## src/rtl/rf_ctrl_pkg.sv

```systemverilog
// Shared definitions for the register-file write-back control slice.
package rf_ctrl_pkg;

  localparam int DATA_WIDTH_DEF = 16;
  localparam int ADDR_WIDTH_DEF = 3;

  // Write-back source identity; also the round-robin "last granted" pointer.
  typedef enum logic {WB_ALU = 1'b0, WB_MEM = 1'b1} wb_src_t;

endpackage

```

## src/rtl/rf_wb_sched_rr_arb2.sv

```systemverilog
// Two-requester round-robin arbiter. req[0]=ALU, req[1]=MEM.
// On a tie the requester that was not granted last wins.
module rr_arb2
  import rf_ctrl_pkg::*;
(
  input  logic       clk,
  input  logic       reset,
  input  logic [1:0] req,
  output logic [1:0] gnt,
  output wb_src_t    last
);

  wb_src_t r_last;

  // Combinational grant: single requester wins outright, ties alternate.
  always_comb begin
    gnt = 2'b00;
    unique case (req)
      2'b01:   gnt = 2'b01;
      2'b10:   gnt = 2'b10;
      2'b11:   gnt = (r_last == WB_ALU) ? 2'b10 : 2'b01;
      default: gnt = 2'b00;
    endcase
  end

  // Pointer moves only when something is actually granted.
  always_ff @(posedge clk) begin
    if (reset) begin
      r_last <= WB_ALU;
    end else if (gnt != 2'b00) begin
      r_last <= gnt[1] ? WB_MEM : WB_ALU;
    end
  end

  assign last = r_last;

endmodule

```

## src/rtl/rf_wb_sched.sv

```systemverilog
// Write-back scheduler / hazard controller for a 1W/2R sync-read register file.
// Arbitrates ALU and MEM results onto the write port, tracks pending
// destinations, stalls reads of in-flight registers and forwards data for
// same-address read-during-write.
module rf_wb_sched
  import rf_ctrl_pkg::*;
#(
  parameter int DATA_WIDTH = DATA_WIDTH_DEF,
  parameter int ADDR_WIDTH = ADDR_WIDTH_DEF
) (
  input  logic                  clk,
  input  logic                  reset,
  input  logic                  iss_valid,
  input  logic [ADDR_WIDTH-1:0] iss_dst,
  output logic                  iss_ready,
  input  logic                  alu_wb_valid,
  input  logic [ADDR_WIDTH-1:0] alu_wb_sel,
  input  logic [DATA_WIDTH-1:0] alu_wb_data,
  output logic                  alu_wb_ready,
  input  logic                  mem_wb_valid,
  input  logic [ADDR_WIDTH-1:0] mem_wb_sel,
  input  logic [DATA_WIDTH-1:0] mem_wb_data,
  output logic                  mem_wb_ready,
  output logic                  wr_en,
  output logic [ADDR_WIDTH-1:0] wr_sel,
  output logic [DATA_WIDTH-1:0] wr_port,
  input  logic                  rd_a_en,
  input  logic [ADDR_WIDTH-1:0] rd_a_sel,
  input  logic                  rd_b_en,
  input  logic [ADDR_WIDTH-1:0] rd_b_sel,
  output logic                  stall_a,
  output logic                  stall_b,
  output logic                  fwd_a_en,
  output logic [DATA_WIDTH-1:0] fwd_a_data,
  output logic                  fwd_b_en,
  output logic [DATA_WIDTH-1:0] fwd_b_data
);

  localparam int NUM_REGS = 1 << ADDR_WIDTH;

  logic [1:0]            w_req;
  logic [1:0]            w_gnt;
  wb_src_t               w_last;
  logic                  w_xfer;
  logic [ADDR_WIDTH-1:0] w_gnt_sel;
  logic [DATA_WIDTH-1:0] w_gnt_data;
  logic                  w_iss_fire;

  logic                  r_wr_en;
  logic [ADDR_WIDTH-1:0] r_wr_sel;
  logic [DATA_WIDTH-1:0] r_wr_port;
  logic [NUM_REGS-1:0]   r_pend;
  logic                  r_fwd_a_en;
  logic                  r_fwd_b_en;
  logic [DATA_WIDTH-1:0] r_fwd_a_data;
  logic [DATA_WIDTH-1:0] r_fwd_b_data;

  // Requests are masked during reset so an in-flight handshake is dropped.
  assign w_req = reset ? 2'b00 : {mem_wb_valid, alu_wb_valid};

  rr_arb2 u_arb (
    .clk   (clk),
    .reset (reset),
    .req   (w_req),
    .gnt   (w_gnt),
    .last  (w_last)
  );

  assign alu_wb_ready = w_gnt[0];
  assign mem_wb_ready = w_gnt[1];
  assign w_xfer       = |w_gnt;
  assign w_gnt_sel    = w_gnt[1] ? mem_wb_sel  : alu_wb_sel;
  assign w_gnt_data   = w_gnt[1] ? mem_wb_data : alu_wb_data;

  // A write retiring this cycle frees its destination for reuse immediately.
  assign iss_ready  = !r_pend[iss_dst] || (r_wr_en && (r_wr_sel == iss_dst));
  assign w_iss_fire = iss_valid && iss_ready;

  // Operand is unavailable while pending, unless its write lands this cycle.
  assign stall_a = rd_a_en && r_pend[rd_a_sel] && !(r_wr_en && (r_wr_sel == rd_a_sel));
  assign stall_b = rd_b_en && r_pend[rd_b_sel] && !(r_wr_en && (r_wr_sel == rd_b_sel));

  // Write-port register: one cycle after transfer; sel/data hold when idle.
  always_ff @(posedge clk) begin
    if (reset) begin
      r_wr_en   <= 1'b0;
      r_wr_sel  <= '0;
      r_wr_port <= '0;
    end else begin
      r_wr_en <= w_xfer;
      if (w_xfer) begin
        r_wr_sel  <= w_gnt_sel;
        r_wr_port <= w_gnt_data;
      end
    end
  end

  // Scoreboard: clear on retiring write, then set on allocation so set wins.
  always_ff @(posedge clk) begin
    if (reset) begin
      r_pend <= '0;
    end else begin
      for (int i = 0; i < NUM_REGS; i++) begin
        if (w_iss_fire && (iss_dst == ADDR_WIDTH'(i))) begin
          r_pend[i] <= 1'b1;
        end else if (r_wr_en && (r_wr_sel == ADDR_WIDTH'(i))) begin
          r_pend[i] <= 1'b0;
        end
      end
    end
  end

  // Forwarding: the RF returns stale data on same-address read-during-write.
  always_ff @(posedge clk) begin
    if (reset) begin
      r_fwd_a_en   <= 1'b0;
      r_fwd_b_en   <= 1'b0;
      r_fwd_a_data <= '0;
      r_fwd_b_data <= '0;
    end else begin
      r_fwd_a_en <= rd_a_en && r_wr_en && (r_wr_sel == rd_a_sel);
      r_fwd_b_en <= rd_b_en && r_wr_en && (r_wr_sel == rd_b_sel);
      if (rd_a_en && r_wr_en && (r_wr_sel == rd_a_sel)) r_fwd_a_data <= r_wr_port;
      if (rd_b_en && r_wr_en && (r_wr_sel == rd_b_sel)) r_fwd_b_data <= r_wr_port;
    end
  end

  assign wr_en      = r_wr_en;
  assign wr_sel     = r_wr_sel;
  assign wr_port    = r_wr_port;
  assign fwd_a_en   = r_fwd_a_en;
  assign fwd_b_en   = r_fwd_b_en;
  assign fwd_a_data = r_fwd_a_data;
  assign fwd_b_data = r_fwd_b_data;

endmodule
```

## config.mk

```make
export PLATFORM = asap7
export DESIGN_NAME = rf_wb_sched
export DESIGN_NICKNAME = d
export VERILOG_FILES = /design/src/rtl/rf_ctrl_pkg.sv /design/src/rtl/rf_wb_sched_rr_arb2.sv /design/src/rtl/rf_wb_sched.sv
export SDC_FILE = /design/constraint.sdc
export NUM_CORES = 1
export LEC_CHECK = 0
export BUFFER_PORTS_ARGS = -buffer_cell BUFx2_ASAP7_75t_R
export CAP_MARGIN = 20
export CORE_MARGIN = 2
export CORE_UTILIZATION = 37
export CORNER = BC
export CTS_BUF_LIST = BUFx4_ASAP7_75t_R
export DETAILED_ROUTE_END_ITERATION = 16
export GPL_ROUTABILITY_DRIVEN = 0
export MAX_ROUTING_LAYER = M5
export PLACE_DENSITY = 0.71
export SYNTH_ARGS = -nofsm -noshare
export SYNTH_HDL_FRONTEND = slang
export SYNTH_SLANG_ARGS = --single-unit
```

## constraint.sdc

```tcl
# times in ps, capacitances in fF
create_clock -name clk -period 373 [get_ports clk]
set_input_delay 37.3 -clock clk [delete_from_list [all_inputs] [get_ports clk]]
set_output_delay 37.3 -clock clk [all_outputs]
set_load 0.5 [all_outputs]
```

## asap7_excerpts/config.mk

```make
# Some lines of asap7/config.mk
# The design's config.mk overrides what is set with ?=.
export DONT_USE_CELLS          = *x1p*_ASAP7* *xp*_ASAP7*
export DONT_USE_CELLS          += SDF* ICG*
export PLACE_DENSITY ?= 0.60
export MIN_ROUTING_LAYER       ?= M2
export MIN_CLK_ROUTING_LAYER   ?= M4
export MAX_ROUTING_LAYER       ?= M7
```

## asap7_excerpts/tech.lef

```lef
# Some lines of asap7/lef/asap7_tech_1x_201209.lef
LAYER M2
  TYPE ROUTING ;
  DIRECTION HORIZONTAL ;
  WIDTH 0.018 ;
  PITCH 0.045 0.036 ;
END M2
LAYER M3
  TYPE ROUTING ;
  DIRECTION VERTICAL ;
  PITCH 0.036 ;
  WIDTH 0.018 ;
END M3
LAYER M4
  TYPE ROUTING ;
  DIRECTION HORIZONTAL ;
  PITCH 0.048 ;
  WIDTH 0.024 ;
END M4
LAYER M5
  TYPE ROUTING ;
  DIRECTION VERTICAL ;
  PITCH 0.048 ;
  WIDTH 0.024 ;
END M5
LAYER M6
  TYPE ROUTING ;
  DIRECTION HORIZONTAL ;
  PITCH 0.064 ;
  WIDTH 0.032 ;
END M6
LAYER M7
  TYPE ROUTING ;
  DIRECTION VERTICAL ;
  PITCH 0.064 ;
  WIDTH 0.032 ;
  TYPE ROUTING ;
  DIRECTION VERTICAL ;
END M7
# Some lines of asap7/lef/asap7sc7p5t_28_R_1x_220121a.lef
SITE asap7sc7p5t
  CLASS CORE ;
  SIZE 0.054 BY 0.270 ;
END asap7sc7p5t
```

## asap7_excerpts/setRC.tcl

```tcl
# Some lines of asap7/setRC.tcl
# kohm/um and fF/um, for estimates until the routed wires are extracted.
set_layer_rc -layer M2 -resistance 4.62311E-02 -capacitance 1.84542E-01
set_layer_rc -layer M3 -resistance 3.63251E-02 -capacitance 1.53955E-01
set_layer_rc -layer M4 -resistance 2.03083E-02 -capacitance 1.89434E-01
set_layer_rc -layer M5 -resistance 1.93005E-02 -capacitance 1.71593E-01
set_layer_rc -layer M6 -resistance 1.18619E-02 -capacitance 1.76146E-01
set_layer_rc -layer M7 -resistance 1.25311E-02 -capacitance 1.47030E-01
set_wire_rc -signal -resistance 3.23151E-02 -capacitance 1.73323E-01
set_wire_rc -clock -resistance 5.13971E-02 -capacitance 1.44549E-01
```

## asap7_excerpts/cells.lib

```liberty
/* Excerpt of the cell library that the flow read, with its values unchanged. Cells: for some kinds
   of gate, the type with the most total area after synthesis of the first run. It also covers part
   of the worst setup path after synthesis of the first run. Some of that path's arcs have their
   delay table, with only the index points near the path's slews and loads. All files have the units
   and conditions of the first. Other cells, attributes and tables are omitted. */
/* asap7/lib/NLDM/asap7sc7p5t_AO_RVT_FF_nldm_211120.lib.gz */
library (asap7sc7p5t_AO_RVT_FF_nldm_211120) {
  delay_model : table_lookup;
  capacitive_load_unit (1,ff);
  leakage_power_unit : "1pW";
  time_unit : "1ps";
  voltage_unit : "1V";
  nom_temperature : 0;
  nom_voltage : 0.77;
  operating_conditions (PVT_0P77V_0C) {
    process : 1;
    temperature : 0;
    voltage : 0.77;
  }
  cell (AO21x1_ASAP7_75t_R) {
    area : 0.08748;
    leakage_power () {
      value : 82.0151;
    }
    pin (Y) {
      direction : output;
      function : "(A1 * A2) + (B)";
    }
    pin (A1) {
      direction : input;
      capacitance : 0.620008;
    }
    pin (A2) {
      direction : input;
      capacitance : 0.634173;
    }
    pin (B) {
      direction : input;
      capacitance : 0.634463;
    }
  }
}
/* asap7/lib/NLDM/asap7sc7p5t_INVBUF_RVT_FF_nldm_220122.lib.gz */
library (asap7sc7p5t_INVBUF_RVT_FF_nldm_211120) {
  lu_table_template (delay_template_7x7_x1) {
    variable_1 : input_net_transition;
    variable_2 : total_output_net_capacitance;
  }
  cell (BUFx6f_ASAP7_75t_R) {
    area : 0.1458;
    pin (Y) {
      direction : output;
      function : "A";
      timing () {
        related_pin : "A";
        timing_sense : positive_unate;
        timing_type : combinational;
        cell_rise (delay_template_7x7_x1) {
          index_1 ("5, 10, 20");
          index_2 ("5.76, 11.52");
          values ( \
            "12.8783, 15.8158", \
            "14.4453, 17.3573", \
            "17.0001, 19.9247" \
          );
        }
      }
    }
    pin (A) {
      direction : input;
      capacitance : 1.33316;
    }
  }
  cell (INVx1_ASAP7_75t_R) {
    area : 0.04374;
    leakage_power () {
      value : 32.6162;
    }
    pin (Y) {
      direction : output;
      function : "!A";
      timing () {
        related_pin : "A";
        timing_sense : negative_unate;
        timing_type : combinational;
        cell_fall (delay_template_7x7_x1) {
          index_1 ("5, 10");
          index_2 ("0.72, 1.44, 2.88");
          values ( \
            "4.69356, 6.37879, 9.72935", \
            "5.91043, 7.93671, 11.3697" \
          );
        }
      }
    }
    pin (A) {
      direction : input;
      capacitance : 0.683716;
    }
  }
}
/* asap7/lib/NLDM/asap7sc7p5t_OA_RVT_FF_nldm_211120.lib.gz */
library (asap7sc7p5t_OA_RVT_FF_nldm_211120) {
  cell (OA211x2_ASAP7_75t_R) {
    area : 0.11664;
    leakage_power () {
      value : 109.87;
    }
    pin (Y) {
      direction : output;
      function : "(A1 * B * C) + (A2 * B * C)";
    }
    pin (A1) {
      direction : input;
      capacitance : 0.541166;
    }
    pin (A2) {
      direction : input;
      capacitance : 0.570419;
    }
    pin (B) {
      direction : input;
      capacitance : 0.437017;
    }
    pin (C) {
      direction : input;
      capacitance : 0.447261;
    }
  }
}
/* asap7/lib/NLDM/asap7sc7p5t_SIMPLE_RVT_FF_nldm_211120.lib.gz */
library (asap7sc7p5t_SIMPLE_RVT_FF_nldm_250407) {
  lu_table_template (delay_template_7x7) {
    variable_1 : input_net_transition;
    variable_2 : total_output_net_capacitance;
  }
  cell (AND4x1_ASAP7_75t_R) {
    area : 0.10206;
    pin (Y) {
      direction : output;
      function : "(A * B * C * D)";
      timing () {
        related_pin : "B";
        timing_sense : positive_unate;
        timing_type : combinational;
        cell_fall (delay_template_7x7) {
          index_1 ("5, 10");
          index_2 ("0.72, 1.44");
          values ( \
            "10.9878, 12.9142", \
            "12.6618, 14.5908" \
          );
        }
      }
      timing () {
        related_pin : "D";
        timing_sense : positive_unate;
        timing_type : combinational;
        cell_rise (delay_template_7x7) {
          index_1 ("5, 10, 20");
          index_2 ("0.72, 1.44");
          values ( \
            "21.5407, 24.4278", \
            "22.1376, 25.022", \
            "23.1777, 26.0617" \
          );
        }
      }
    }
    pin (A) {
      direction : input;
      capacitance : 0.65759;
    }
    pin (B) {
      direction : input;
      capacitance : 0.613859;
    }
    pin (C) {
      direction : input;
      capacitance : 0.612111;
    }
    pin (D) {
      direction : input;
      capacitance : 0.630056;
    }
  }
  cell (NAND2x1_ASAP7_75t_R) {
    area : 0.08748;
    cell_leakage_power : 73.0228;
    leakage_power () {
      value : 73.0228;
    }
    pin (Y) {
      direction : output;
      function : "(!A) + (!B)";
    }
    pin (A) {
      direction : input;
      capacitance : 1.07898;
    }
    pin (B) {
      direction : input;
      capacitance : 1.08055;
    }
  }
  cell (XOR2x2_ASAP7_75t_R) {
    area : 0.16038;
    pin (Y) {
      direction : output;
      function : "(A * !B) + (!A * B)";
      timing () {
        related_pin : "A";
        timing_sense : non_unate;
        timing_type : combinational;
        cell_rise (delay_template_7x7) {
          index_1 ("10, 20");
          index_2 ("1.44, 2.88");
          values ( \
            "24.9618, 27.5928", \
            "27.5547, 30.1879" \
          );
        }
      }
    }
    pin (A) {
      direction : input;
      capacitance : 0.995826;
    }
    pin (B) {
      direction : input;
      capacitance : 1.08174;
    }
  }
}
/* asap7/lib/NLDM/asap7sc7p5t_SEQ_RVT_FF_nldm_220123.lib */
library (asap7sc7p5t_SEQ_RVT_FF_nldm_220123) {
  lu_table_template (delay_template_7x7) {
    variable_1 : input_net_transition;
    variable_2 : total_output_net_capacitance;
  }
  cell (DFFHQNx1_ASAP7_75t_R) {
    area : 0.2916;
    leakage_power () {
      value : 150.698;
    }
    pin (QN) {
      direction : output;
      function : "IQN";
      timing () {
        related_pin : "CLK";
        timing_sense : non_unate;
        timing_type : rising_edge;
        cell_rise (delay_template_7x7) {
          index_1 ("5, 10");
          index_2 ("0.72, 1.44, 2.88");
          values ( \
            "33.7549, 37.0862, 42.5329", \
            "35.3278, 38.6193, 44.0722" \
          );
        }
      }
    }
    pin (CLK) {
      direction : input;
      capacitance : 0.52201;
    }
    pin (D) {
      direction : input;
      capacitance : 0.62135;
    }
    ff (IQN,IQNN) {
      clocked_on : "CLK";
      next_state : "!D";
    }
  }
}
```

### After elaboration in Yosys (flattened, before gate mapping)

Index checks and enable logic that the tools add are counted.

* output and inout port bits: 59
* bits in registers: 63
* logic and storage cells: 111
* input port bits: 54

* reduce and logical (&&, ||, !) cells: 44
* $lt $le $gt $ge: 3
* mux-type cells: 28
* equality and inequality tests: 20

Operators with widths (number)
* 1-bit logical AND: 28
* 3-bit equality test (second input constant): 8
* 1-bit 2-to-1 mux: 20
* 2-bit nonzero test: 9
* 16-bit 2-to-1 mux: 1
* 3-bit by 2-bit equality test with 1-bit output (second input constant): 4
* 3-bit by 4-bit less-than comparator with 1-bit output (second input constant): 3
* 1-bit binary-select mux with 3-bit select: 3
* 3-bit equality test: 3
* 3-bit by 1-bit equality test with 1-bit output (second input constant): 2
* 3-bit zero test: 2
* 2-bit one-hot mux with 3 select lines: 1
* 2-bit equality test (second input constant): 2
* 2-bit 2-to-1 mux: 2
* 1-bit zero test: 3
* 3-bit 2-to-1 mux: 1
* 2-bit by 1-bit equality test with 1-bit output (second input constant): 1
* 2-bit OR reduction: 1
* 1-bit logical OR: 1

### Logic depth before layout (Yosys ltp)

Gate-level depths: netlist of the first run.

* depth after elaboration: 7
* depth in mapped cells: 8
* gate-level depth less buffers: 7

### Modules after synthesis

Synthesis of the first run repeated with hierarchy kept, for this count alone.

* cells, all modules: 396
* area, all modules: 47.370 µm²

Modules (own cells, without submodules)
* rf_wb_sched: instances 1, area an instance 46.481 µm², cells an instance 388
* rr_arb2: instances 1, area an instance 0.889 µm², cells an instance 8

### Worst setup path after synthesis of the first run

OpenSTA, ideal clock, no wires.

* path kind: register -> output
* from: reg r_wr_sel[0], in the netlist wr_sel[0]
* to: out stall_a
* slack: 186.6 ps
* path buffers: 3
* required time: 335.7 ps
* cell stages (with the launch flop): 8
* arrival: 149.1 ps
* cell sequence: DFFHQNx1 > BUFx6f > XOR2x2 > AND4x1 > BUFx6f > BUFx6f > INVx1 > AND4x1

* cells in the longest elaborated chain, start to end: 4

RTL lines
* start, declared: RTL line rf_wb_sched.sv:50 `logic [ADDR_WIDTH-1:0] r_wr_sel;`
* start signal, assigned: RTL line rf_wb_sched.sv:92 `r_wr_sel <= w_gnt_sel;`
* 3-bit equality test: RTL line rf_wb_sched.sv:80 `assign stall_a = rd_a_en && r_pend[rd_a_sel] && !(r_wr_en && (r_wr_sel == rd_a_sel));`
* 1-bit logical AND: RTL line rf_wb_sched.sv:80
* 1-bit zero test: RTL line rf_wb_sched.sv:80
* 1-bit logical AND: RTL line rf_wb_sched.sv:80
* end, declared: RTL line rf_wb_sched.sv:31 `output logic stall_a,`

Every way passes these cells.

### Worst setup path after layout of the first run

* from: reg r_wr_sel[1], in the netlist wr_sel[1]
* to: out stall_b

* cells in the longest elaborated chain, start to end: 4

RTL lines
* 3-bit equality test: RTL line rf_wb_sched.sv:81 `assign stall_b = rd_b_en && r_pend[rd_b_sel] && !(r_wr_en && (r_wr_sel == rd_b_sel));`
* 1-bit logical AND: RTL line rf_wb_sched.sv:81
* 1-bit zero test: RTL line rf_wb_sched.sv:81
* 1-bit logical AND: RTL line rf_wb_sched.sv:81
* end, declared: RTL line rf_wb_sched.sv:32 `output logic stall_b,`

Every way passes these cells.

### Cells and area after synthesis of the first run, for the excerpt's cell types

Instances and area
* DFFHQNx1: number 63, area 18.371 µm²
* OA211x2: number 61, area 7.115 µm²
* AO21x1: number 53, area 4.636 µm²
* INVx1: number 73, area 3.193 µm²
* NAND2x1: number 30, area 2.624 µm²
* BUFx6f: number 10, area 1.458 µm²
* XOR2x2: number 9, area 1.443 µm²
* AND4x1: number 7, area 0.714 µm²
* other types (15): number 90, area 8.340 µm²
* all cells: number 396, area 47.895 µm²

### Cell delays on the worst setup path before layout of the first run

OpenSTA, ideal clock, no wires.

* path kind: register -> output
* clock arrival at the launching flip-flop: 0.0 ps

Arcs
* DFFHQNx1: pins CLK -> QN, transitions rise -> rise, input transition 0.0 ps, fanout 1, output load 1.33 fF, arc delay 35.1 ps
* BUFx6f: pins A -> Y, transitions rise -> rise, input transition 16.7 ps, fanout 10, output load 8.18 fF, arc delay 17.4 ps
* XOR2x2: pins A -> Y, transitions rise -> rise, input transition 11.8 ps, fanout 1, output load 0.63 fF, arc delay 23.9 ps
* AND4x1: pins D -> Y, transitions rise -> rise, input transition 6.7 ps, fanout 1, output load 1.33 fF, arc delay 24.2 ps
* BUFx6f: pins A -> Y, transitions rise -> rise, input transition 14.2 ps, fanout 10, output load 8.62 fF, arc delay 17.0 ps
* BUFx6f: pins A -> Y, transitions rise -> rise, input transition 12.1 ps, fanout 10, output load 6.40 fF, arc delay 15.3 ps
* INVx1: pins A -> Y, transitions rise -> fall, input transition 9.8 ps, fanout 1, output load 0.60 fF, arc delay 5.5 ps
* AND4x1: pins B -> Y, transitions fall -> fall, input transition 6.0 ps, fanout 1, output load 0.50 fF, arc delay 10.7 ps

* arrival: 149.1 ps
* required time: 335.7 ps
* slack: 186.6 ps

==> results_dict.tcl, run 1 <==
set metrics [dict create \
    run_status "finished, final reports clean" \
    fp.dieW_um 15.4 \
    setup-violations-final 0 \
    cts_root_buf "BUFx4" \
    synthCells 396 \
    drt-total-wl_um 1190 \
    m4RoutedLength_um 134 \
    start_util_pct 38.3 \
    drc 0 \
    p_per_area_mw_per_mm2 9840 \
    synth_compound_area_share_pct 28.0 \
    io_buffers 112 \
    cts_setup_buffers 0 \
    clk_latency_ps 46 \
    fill_cells 665 \
    ioPinCount 113 \
    slew_headroom_pct 63.4 \
    skew_ps 2.81 \
    cts_resized 0 \
    tritoncts "done" \
    grt_pass1_vias 3441 \
    synthArstFlopShare_pct 0 \
    synth-simple-area-share_pct 16.7 \
    syn_avg_cell_area_sq_um 0.121 \
    drtAntennaViolNets 0 \
    post-route-min-period_ps 290 \
    critical_path_required_ps 336 \
    design.die.area_sq_um 236 \
    grt_pass1_wl_um 1790 \
    h-tree-depth 3 \
    worst_ep_arrival_time_ps 253 \
    final_common_cell "BUFx2" \
    total_power_mw 0.556 \
    cts_sinks 63 \
    drive_above_1_share_pct 46.2 \
    ys.warnings.count 1 \
    grt_max_degree 64 \
    synth_adder_area_share_pct 0 \
    cp-end-kind "output port" \
    synth_comb_area_leader "compound AO/OA/AOI/OAI gates" \
    ys.flop_type "DFFHQNx1" \
    fin_nets 541 \
    start_kind "flop" \
    setup_tns_ps 0 \
    worst_pin_slew_ps 117 \
    timing.fmax_mhz 3450 \
    drv_cap 0 \
    ys_seq_elements 63 \
    first_pass_iters 2 \
    routed-wl-m3_um 469 \
    layout_common_cells "112 x BUFx2, 73 x INVx1, 63 x DFFHQNx1" \
    core_sq_um 125 \
    cts_buffers 9 \
    slew_violations 0 \
    finalCritPeriodShare_pct 77.8 \
    cts_max_path_buffers 2 \
    syn_area_sq_um 47.9 \
    synth.distinct_cells 23 \
    gr-total-overflow 0 \
    fin_hold_ws_ps 7.84 \
    area_growth_pct 18.1 \
    min_path_type "in -> reg" \
    ctsHoldBuffers 0 \
    crit_type "reg -> out" \
    ir_drop_mv 4.49 \
    synthXorXnorAreaFrac_pct 3.01 \
    power.leakage_nw 37.0 \
    wl_per_cell_um 2.08 \
    grt.total_usage_pct 7.87 \
    antenna_cells 0 \
    m2_length_um 480 \
    hold_viol 0 \
    vias 3703 \
    crit_path_max_fanout 19 \
    drt_iter0_markers 105 \
    drt-vias-per-instance 6.46 \
    grt_setup_unrepaired "false" \
    seq_area_frac_synth_pct 38.4 \
    dieHeight_um 15.4 \
    synth_fp_nets 450 \
    path_clk_slew_ps 16 \
    dp_hpwl_um 940 \
    rows 41 \
]
-- per-stage QoR --
| step | cells | utilization [%] | worst slack [ps] | cell area (sq um) |
|---|---|---|---|---|
| floorplan | 396 | - | 187 | 47.9 |
| global placement | 558 | 44.2 | 109 | 55.2 |
| detailed placement | 558 | 44.2 | 108 | 55.2 |
| CTS | 573 | 45.3 | 78.1 | 56.6 |
| global route | 573 | 45.3 | 72.9 | 56.6 |
| finish | 573 | 45.3 | 82.9 | 56.6 |
-- metal layers --
layer | GRT usage [%] | part of all wire, % | vias to the layer above
M7 | - | 0 | -
M5 | 3.34 | 9.1 | 0
M3 | 9.94 | 39 | 216
M6 | - | 0 | 0
M2 | 13.6 | 40 | 1907
M1 | - | - | 1504
M4 | 3.07 | 11 | 76
-- cell families after synthesis --
family,after synthesis
XOR/XNOR,9
buffers and inverters,108
flip-flops,63
AO/OA/AOI/OAI,128
AND/OR/NAND/NOR,88
-- registers in the layout, indices dropped and copies added (netlist names), 3 cells and up --
name        count
fwd_a_data     16
fwd_b_data     16
wr_port        16
r_pend          8
wr_sel          3
-- cell type report --
| class | count | area (sq um) | share of cell area [%] |
|---|---|---|---|
| Clock buffer | 10 | 1.02 | 1.80 |
| Sequential cell | 63 | 18.4 | 32.5 |
| Timing Repair Buffer | 114 | 8.34 | 14.7 |
| Clock inverter | 5 | 0.335 | 0.593 |
| Multi-Input combinational cell | 225 | 22.8 | 40.4 |
| Tap cell | 82 | 2.39 | 4.23 |
| Inverter | 74 | 3.25 | 5.75 |
-- critical path, stage by stage (launching register included) --
cell      delay, ps
DFFHQNx1         67
XOR2x2           34
AND4x1           65
INVx1            12
AND4x1           15
BUFx2            13
-- cells in the mapped netlist, types with 4 or more instances --
cell type | instances | area share [%]
AO21x1 | 53 | 9.7
AND2x2 | 21 | 3.8
INVx1 | 73 | 6.7
OR3x1 | 4 | 0.73
BUFx4f | 4 | 0.97
AND4x1 | 7 | 1.5
XOR2x2 | 9 | 3.0
NAND2x1 | 30 | 5.5
AO32x1 | 8 | 1.9
AND3x1 | 13 | 2.4
NOR2x1 | 9 | 1.6
BUFx6f | 10 | 3.0
OA211x2 | 61 | 15
DFFHQNx1 | 63 | 38
BUFx2 | 17 | 2.6
-- power by group --
part	switching [mW]	total, mW	internal (mW)	leakage [nW]
Combinational	0.0516	0.114	0.0620	25.8
Clock	0.0928	0.162	0.0693	0.973
Sequential	0.0102	0.281	0.270	10.3
-- path summary, 6_finish.rpt --
| kind | startpoint | to | slack [ps] | depth (start not counted) |
|---|---|---|---|---|
| setup reg to reg | wr_sel[1] | fwd_b_data[10] | 123 | 4 |
| hold / removal | mem_wb_valid | u_arb.last | 8 | 2 |
| hold reg to reg | r_pend[0] | r_pend[0] | 49 | 2 |
| setup / recovery | wr_sel[1] | stall_b | 83 | 5 |
No activity file was read; power rests on OpenSTA's default activity.
==> run 2, diff against run 1 <==
PLACE_DENSITY = 0.73   (was 0.71)
clock period = 260 ps   (was 373 ps; I/O delays follow)
==> run 2 against run 1 <==
  * Final cell count up 1.4%
  * Cell area is 1.7% higher
  * Via count rose by 1.4%
  * Critical path type unchanged
  * Highest routed layer unchanged
  * Combinational power is 48% higher
  * Sequential share of layout area down 0.54 points
  * Register-to-register slack worse by 53 ps
==> results_dict.tcl, run 2 (same netlist as run 1, synthesis figures left out) <==
set metrics [dict create \
    run_status "finished, final reports clean" \
    drt_iter0_markers 115 \
    antenna_cells 0 \
    start_kind "flop" \
    layout_common_cells "113 x BUFx2, 73 x INVx1, 63 x DFFHQNx1" \
    io_buffers 112 \
    cts_resized 0 \
    tritoncts "done" \
    p_per_area_mw_per_mm2 14200 \
    drt-total-wl_um 1160 \
    cts_sinks 63 \
    critical_path_required_ps 234 \
    first_pass_iters 4 \
    drc 0 \
    worst_pin_slew_ps 99.1 \
    grt_setup_unrepaired "false" \
    area_growth_pct 20.1 \
    vias 3753 \
    crit_type "reg -> out" \
    drt-vias-per-instance 6.46 \
    gr-total-overflow 0 \
    grt.total_usage_pct 7.57 \
    slew_violations 0 \
    core_sq_um 125 \
    skew_ps 3.37 \
    rows 41 \
    h-tree-depth 3 \
    fin_ws_ps 13.0 \
    cts_setup_buffers 0 \
    instances_no_fill 581 \
    ir_drop_mv 6.17 \
    grt_max_degree 64 \
    finalCritPeriodShare_pct 95.0 \
    drive_above_1_share_pct 47.1 \
    cts_root_buf "BUFx4" \
    path_clk_slew_ps 17 \
    start_util_pct 38.3 \
    fp.dieW_um 15.4 \
    post-route-min-period_ps 247 \
    dp_hpwl_um 945 \
    grt_pass1_vias 3487 \
    crit_path_max_fanout 9 \
    cts_max_path_buffers 2 \
    regToRegSetupSlack_ps 70 \
    final_common_cell "BUFx2" \
    cts_buffers 9 \
    multiInputGateArea_sq_um 22.8 \
    hold_viol 0 \
    design.die.area_sq_um 236 \
    dieHeight_um 15.4 \
    fin_nets 548 \
    setup-violations-final 0 \
    fill_cells 640 \
    worst_ep_arrival_time_ps 221 \
    clk_latency_ps 46 \
    ioPinCount 113 \
    wl_per_cell_um 2.00 \
    regArea_sq_um 18.4 \
    timing.fmax_mhz 4050 \
    slew_headroom_pct 69.0 \
    min_path_type "in -> reg" \
    drv_cap 0 \
    cp-end-kind "output port" \
    setup_tns_ps 0 \
    place_ws_ps 62.7 \
    power.leakage_nw 37.8 \
    dp.cells 564 \
    drtAntennaViolNets 0 \
    grt_pass1_wl_um 1740 \
]
-- run 2: final timing paths --
| check | startpoint | endpoint | cells after the start |
|---|---|---|---|
| max | wr_sel[0] | iss_ready | 5 |
| min | mem_wb_valid | u_arb.last | 3 |
| max reg2reg | wr_sel[1] | fwd_b_data[5] | 5 |
| min reg2reg | r_pend[0] | r_pend[0] | 2 |
-- run 2: layout make-up --
cell class / count / area share [%]
multi-input combinational: 225 / 39.7
clock buffer: 9 / 1.60
timing repair buffer: 121 / 15.5
inverter: 74 / 5.65
sequential: 63 / 31.9
tap: 82 / 4.16
clock inverter: 7 / 1.37
-- run 2: worst max-delay path, cell delays in order (launching register included) --
cell and delay, ps:
DFFHQNx1 45, BUFx3 24, XOR2x2 21, AND4x1 12
OR5x1 50, BUFx2 22
-- run 2: stage by stage --
stage	instance area [sq um]	util (%)	hold slack [ps]	power [mW]
global route	57.5	46.0	5.79	0.839
floorplan	47.9	-	31.1	0.541
detailed placement	55.7	44.6	46.5	0.581
finish	57.5	46.0	8.19	0.815
global placement	55.7	44.6	46.1	0.580
CTS	57.5	46.0	7.24	0.819
-- run 2: power breakdown --
part	internal, mW	switching, mW	leakage, nW
logic	0.0914	0.0778	26.4
clock network	0.0982	0.149	1.11
registers	0.387	0.0111	10.3
-- run 2: repair_timing --
| action | 4_1_cts | 5_1_grt |
|---|---|---|
| endpoints found under the setup margin | 0 | 0 |
| hold buffers | 1 | 0 |
| endpoints found under the hold margin | 1 | 0 |
-- run 2: per-layer routing --
layer | vias up | GRT usage, % | wire length [um] | part of all wire [%]
M6 | 0 | - | 0 | 0
M1 | 1519 | - | - | -
M5 | 0 | 3.47 | 107 | 9.2
M3 | 270 | 9.87 | 462 | 40
M2 | 1891 | 12.8 | 464 | 40
M4 | 73 | 2.71 | 128 | 11
M7 | - | - | 0 | 0
==> run 3, diff against run 2 <==
--- a/constraint.sdc
+++ b/constraint.sdc
@@ -4,2 +4,2 @@
 set_output_delay 26 -clock clk [all_outputs]
-set_load 0.5 [all_outputs]
+set_load 2 [all_outputs]
==> run 3 against run 2 <==
  * First-iteration DRC count shrank 24%
  * Register-to-register slack lost 21 ps
  * Via count grew 1.5%
  * Clock skew shrank 0.13 ps
  * Fmax shrank 1.1%
  * Critical path type unchanged
  * Largest power group unchanged
==> results_dict.tcl, run 3 (same netlist as run 1, synthesis figures left out) <==
set metrics [dict create \
    ff2ff_path_depth 4 \
    cpLargestDelayFamily "simple AND/OR/NAND/NOR gates" \
    antenna_cells 0 \
    setup_tns_ps 0 \
    ir_drop_mv 7.08 \
    m2_length_um 468 \
    cp-endpoint "stall_a" \
    drt-total-wl_um 1210 \
    crit_path_start "wr_sel[1]" \
    run_status "finished, final reports clean" \
    fp.dieW_um 15.4 \
    min_path_type "in -> reg" \
    regToRegEndpoint "fwd_a_data[2]" \
    post-route-min-period_ps 250 \
    crit_cells 5 \
    cts_max_path_buffers 2 \
    path_clk_slew_ps 17 \
    start_util_pct 38.3 \
    reg2reg_from "wr_sel[1]" \
    gr-total-overflow 0 \
    vias 3810 \
    slowest_delay_ps 62 \
    drt-vias-per-instance 6.57 \
    worst_pin_slew_ps 104 \
    hold_viol 0 \
    final_cell_area_sq_um 57.2 \
    m4RoutedLength_um 135 \
    cts_sinks 63 \
    cp-end-kind "output port" \
    crit_path_top_delay_cell "AND4x1" \
    fin_hold_ws_ps 10.4 \
    drtAntennaViolNets 0 \
    start_kind "flop" \
    rows 41 \
    crit_type "reg -> out" \
    path_cells "XOR2x2, AND4x1, INVx1, AND4x1, BUFx2" \
    layout_common_cells "113 x BUFx2, 73 x INVx1, 63 x DFFHQNx1" \
    clk_latency_ps 46 \
    finalCritPeriodShare_pct 96.1 \
    drt_iter0_markers 87 \
    worst_ep_arrival_time_ps 224 \
    grt.total_usage_pct 7.89 \
    area_growth_pct 19.5 \
    ioPinCount 113 \
    grt_max_degree 64 \
    dieHeight_um 15.4 \
    routed-wl-m3_um 494 \
    tritoncts "done" \
    regToRegSetupSlack_ps 49 \
    crit_path_max_fanout 17 \
    critical_path_required_ps 234 \
    fin_nets 548 \
    grt_setup_unrepaired "false" \
    power.leakage_nw 37.8 \
    h-tree-depth 3 \
    slew_headroom_pct 67.4 \
    drv_cap 0 \
    setup-violations-final 0 \
    cp.buffers_inverters 2 \
    skew_ps 3.24 \
    placed_area_sq_um 55.7 \
    grt_pass1_vias 3615 \
    io_buffers 112 \
    cts_buffers 9 \
    final_common_cell "BUFx2" \
    core_sq_um 125 \
    cts_setup_buffers 0 \
    dp_hpwl_um 964 \
    timing.fmax_mhz 4000 \
    wl_per_cell_um 2.08 \
    p_per_area_mw_per_mm2 14400 \
    drive_above_1_share_pct 47.2 \
    first_pass_iters 4 \
    grt_pass1_wl_um 1820 \
    drc 0 \
    cts_root_buf "BUFx4" \
    slew_violations 0 \
    timing.critical_path.mode_cell "AND4x1" \
    design.die.area_sq_um 236 \
]
## run 3: cell types whose count changed in the layout (fill, tap and decap cells not counted), sizes merged
cell | before | now
CKINVDC | 1 | 0
BUF | 130 | 132
INV | 80 | 78
## run 3: layout make-up
cell class,count,area [sq um]
Sequential cell,63,18.4
Fill cell,652,67.7
Tap cell,82,2.39
Clock inverter,4,0.292
Clock buffer,11,1.12
Inverter,74,3.25
Multi-Input combinational cell,225,22.9
Timing Repair Buffer,121,8.94
## run 3: per-layer routing
metal / share of wire, % / GRT usage [%] / vias up
M1: - / - / 1518
M2: 39 / 13.2 / 1982
M7: 0 / - / -
M3: 41 / 10.4 / 232
M4: 11 / 2.95 / 78
M6: 0 / - / 0
M5: 8.9 / 3.47 / 0
## run 3: worst min-delay path by stage
| stage | to | depth (start not counted) | from | slack, ps |
|---|---|---|---|---|
| after floorplan | u_arb.last | 1 | mem_wb_valid | 31 |
| after global placement | u_arb.last | 2 | mem_wb_valid | 46 |
| after detailed placement | u_arb.last | 2 | mem_wb_valid | 47 |
| after CTS | u_arb.last | 3 | mem_wb_valid | 9 |
| after global routing | u_arb.last | 3 | mem_wb_valid | 8 |
| final | u_arb.last | 3 | mem_wb_valid | 10 |
## run 3: tightest hold or removal path, stage by stage
cell,delay [ps]
BUFx2,11
BUFx2,14
OA21x2,17
## run 3: what timing repair did
item,in CTS,in global routing
endpoints found under the setup margin,0,1
hold buffers,1,0
hold endpoints to repair,1,0
gates resized for setup,0,1
## run 3: metrics by stage
stage | worst slack (ps) | instances | util (%) | total power, mW
2_1_floorplan | 80.4 | 396 | - | 0.550
6_report | 10.2 | 580 | 45.8 | 0.822
4_1_cts | 7.43 | 580 | 45.8 | 0.824
5_1_grt | 1.91 | 580 | 45.8 | 0.844
3_5_place_dp | 41.1 | 564 | 44.6 | 0.592
3_3_place_gp | 45.2 | 564 | 44.6 | 0.590
## run 3: where the power goes
group | internal, mW | switching, mW | leakage, nW
clock | 0.108 | 0.135 | 1.03
combinational | 0.0920 | 0.0877 | 26.5
sequential | 0.388 | 0.0115 | 10.3
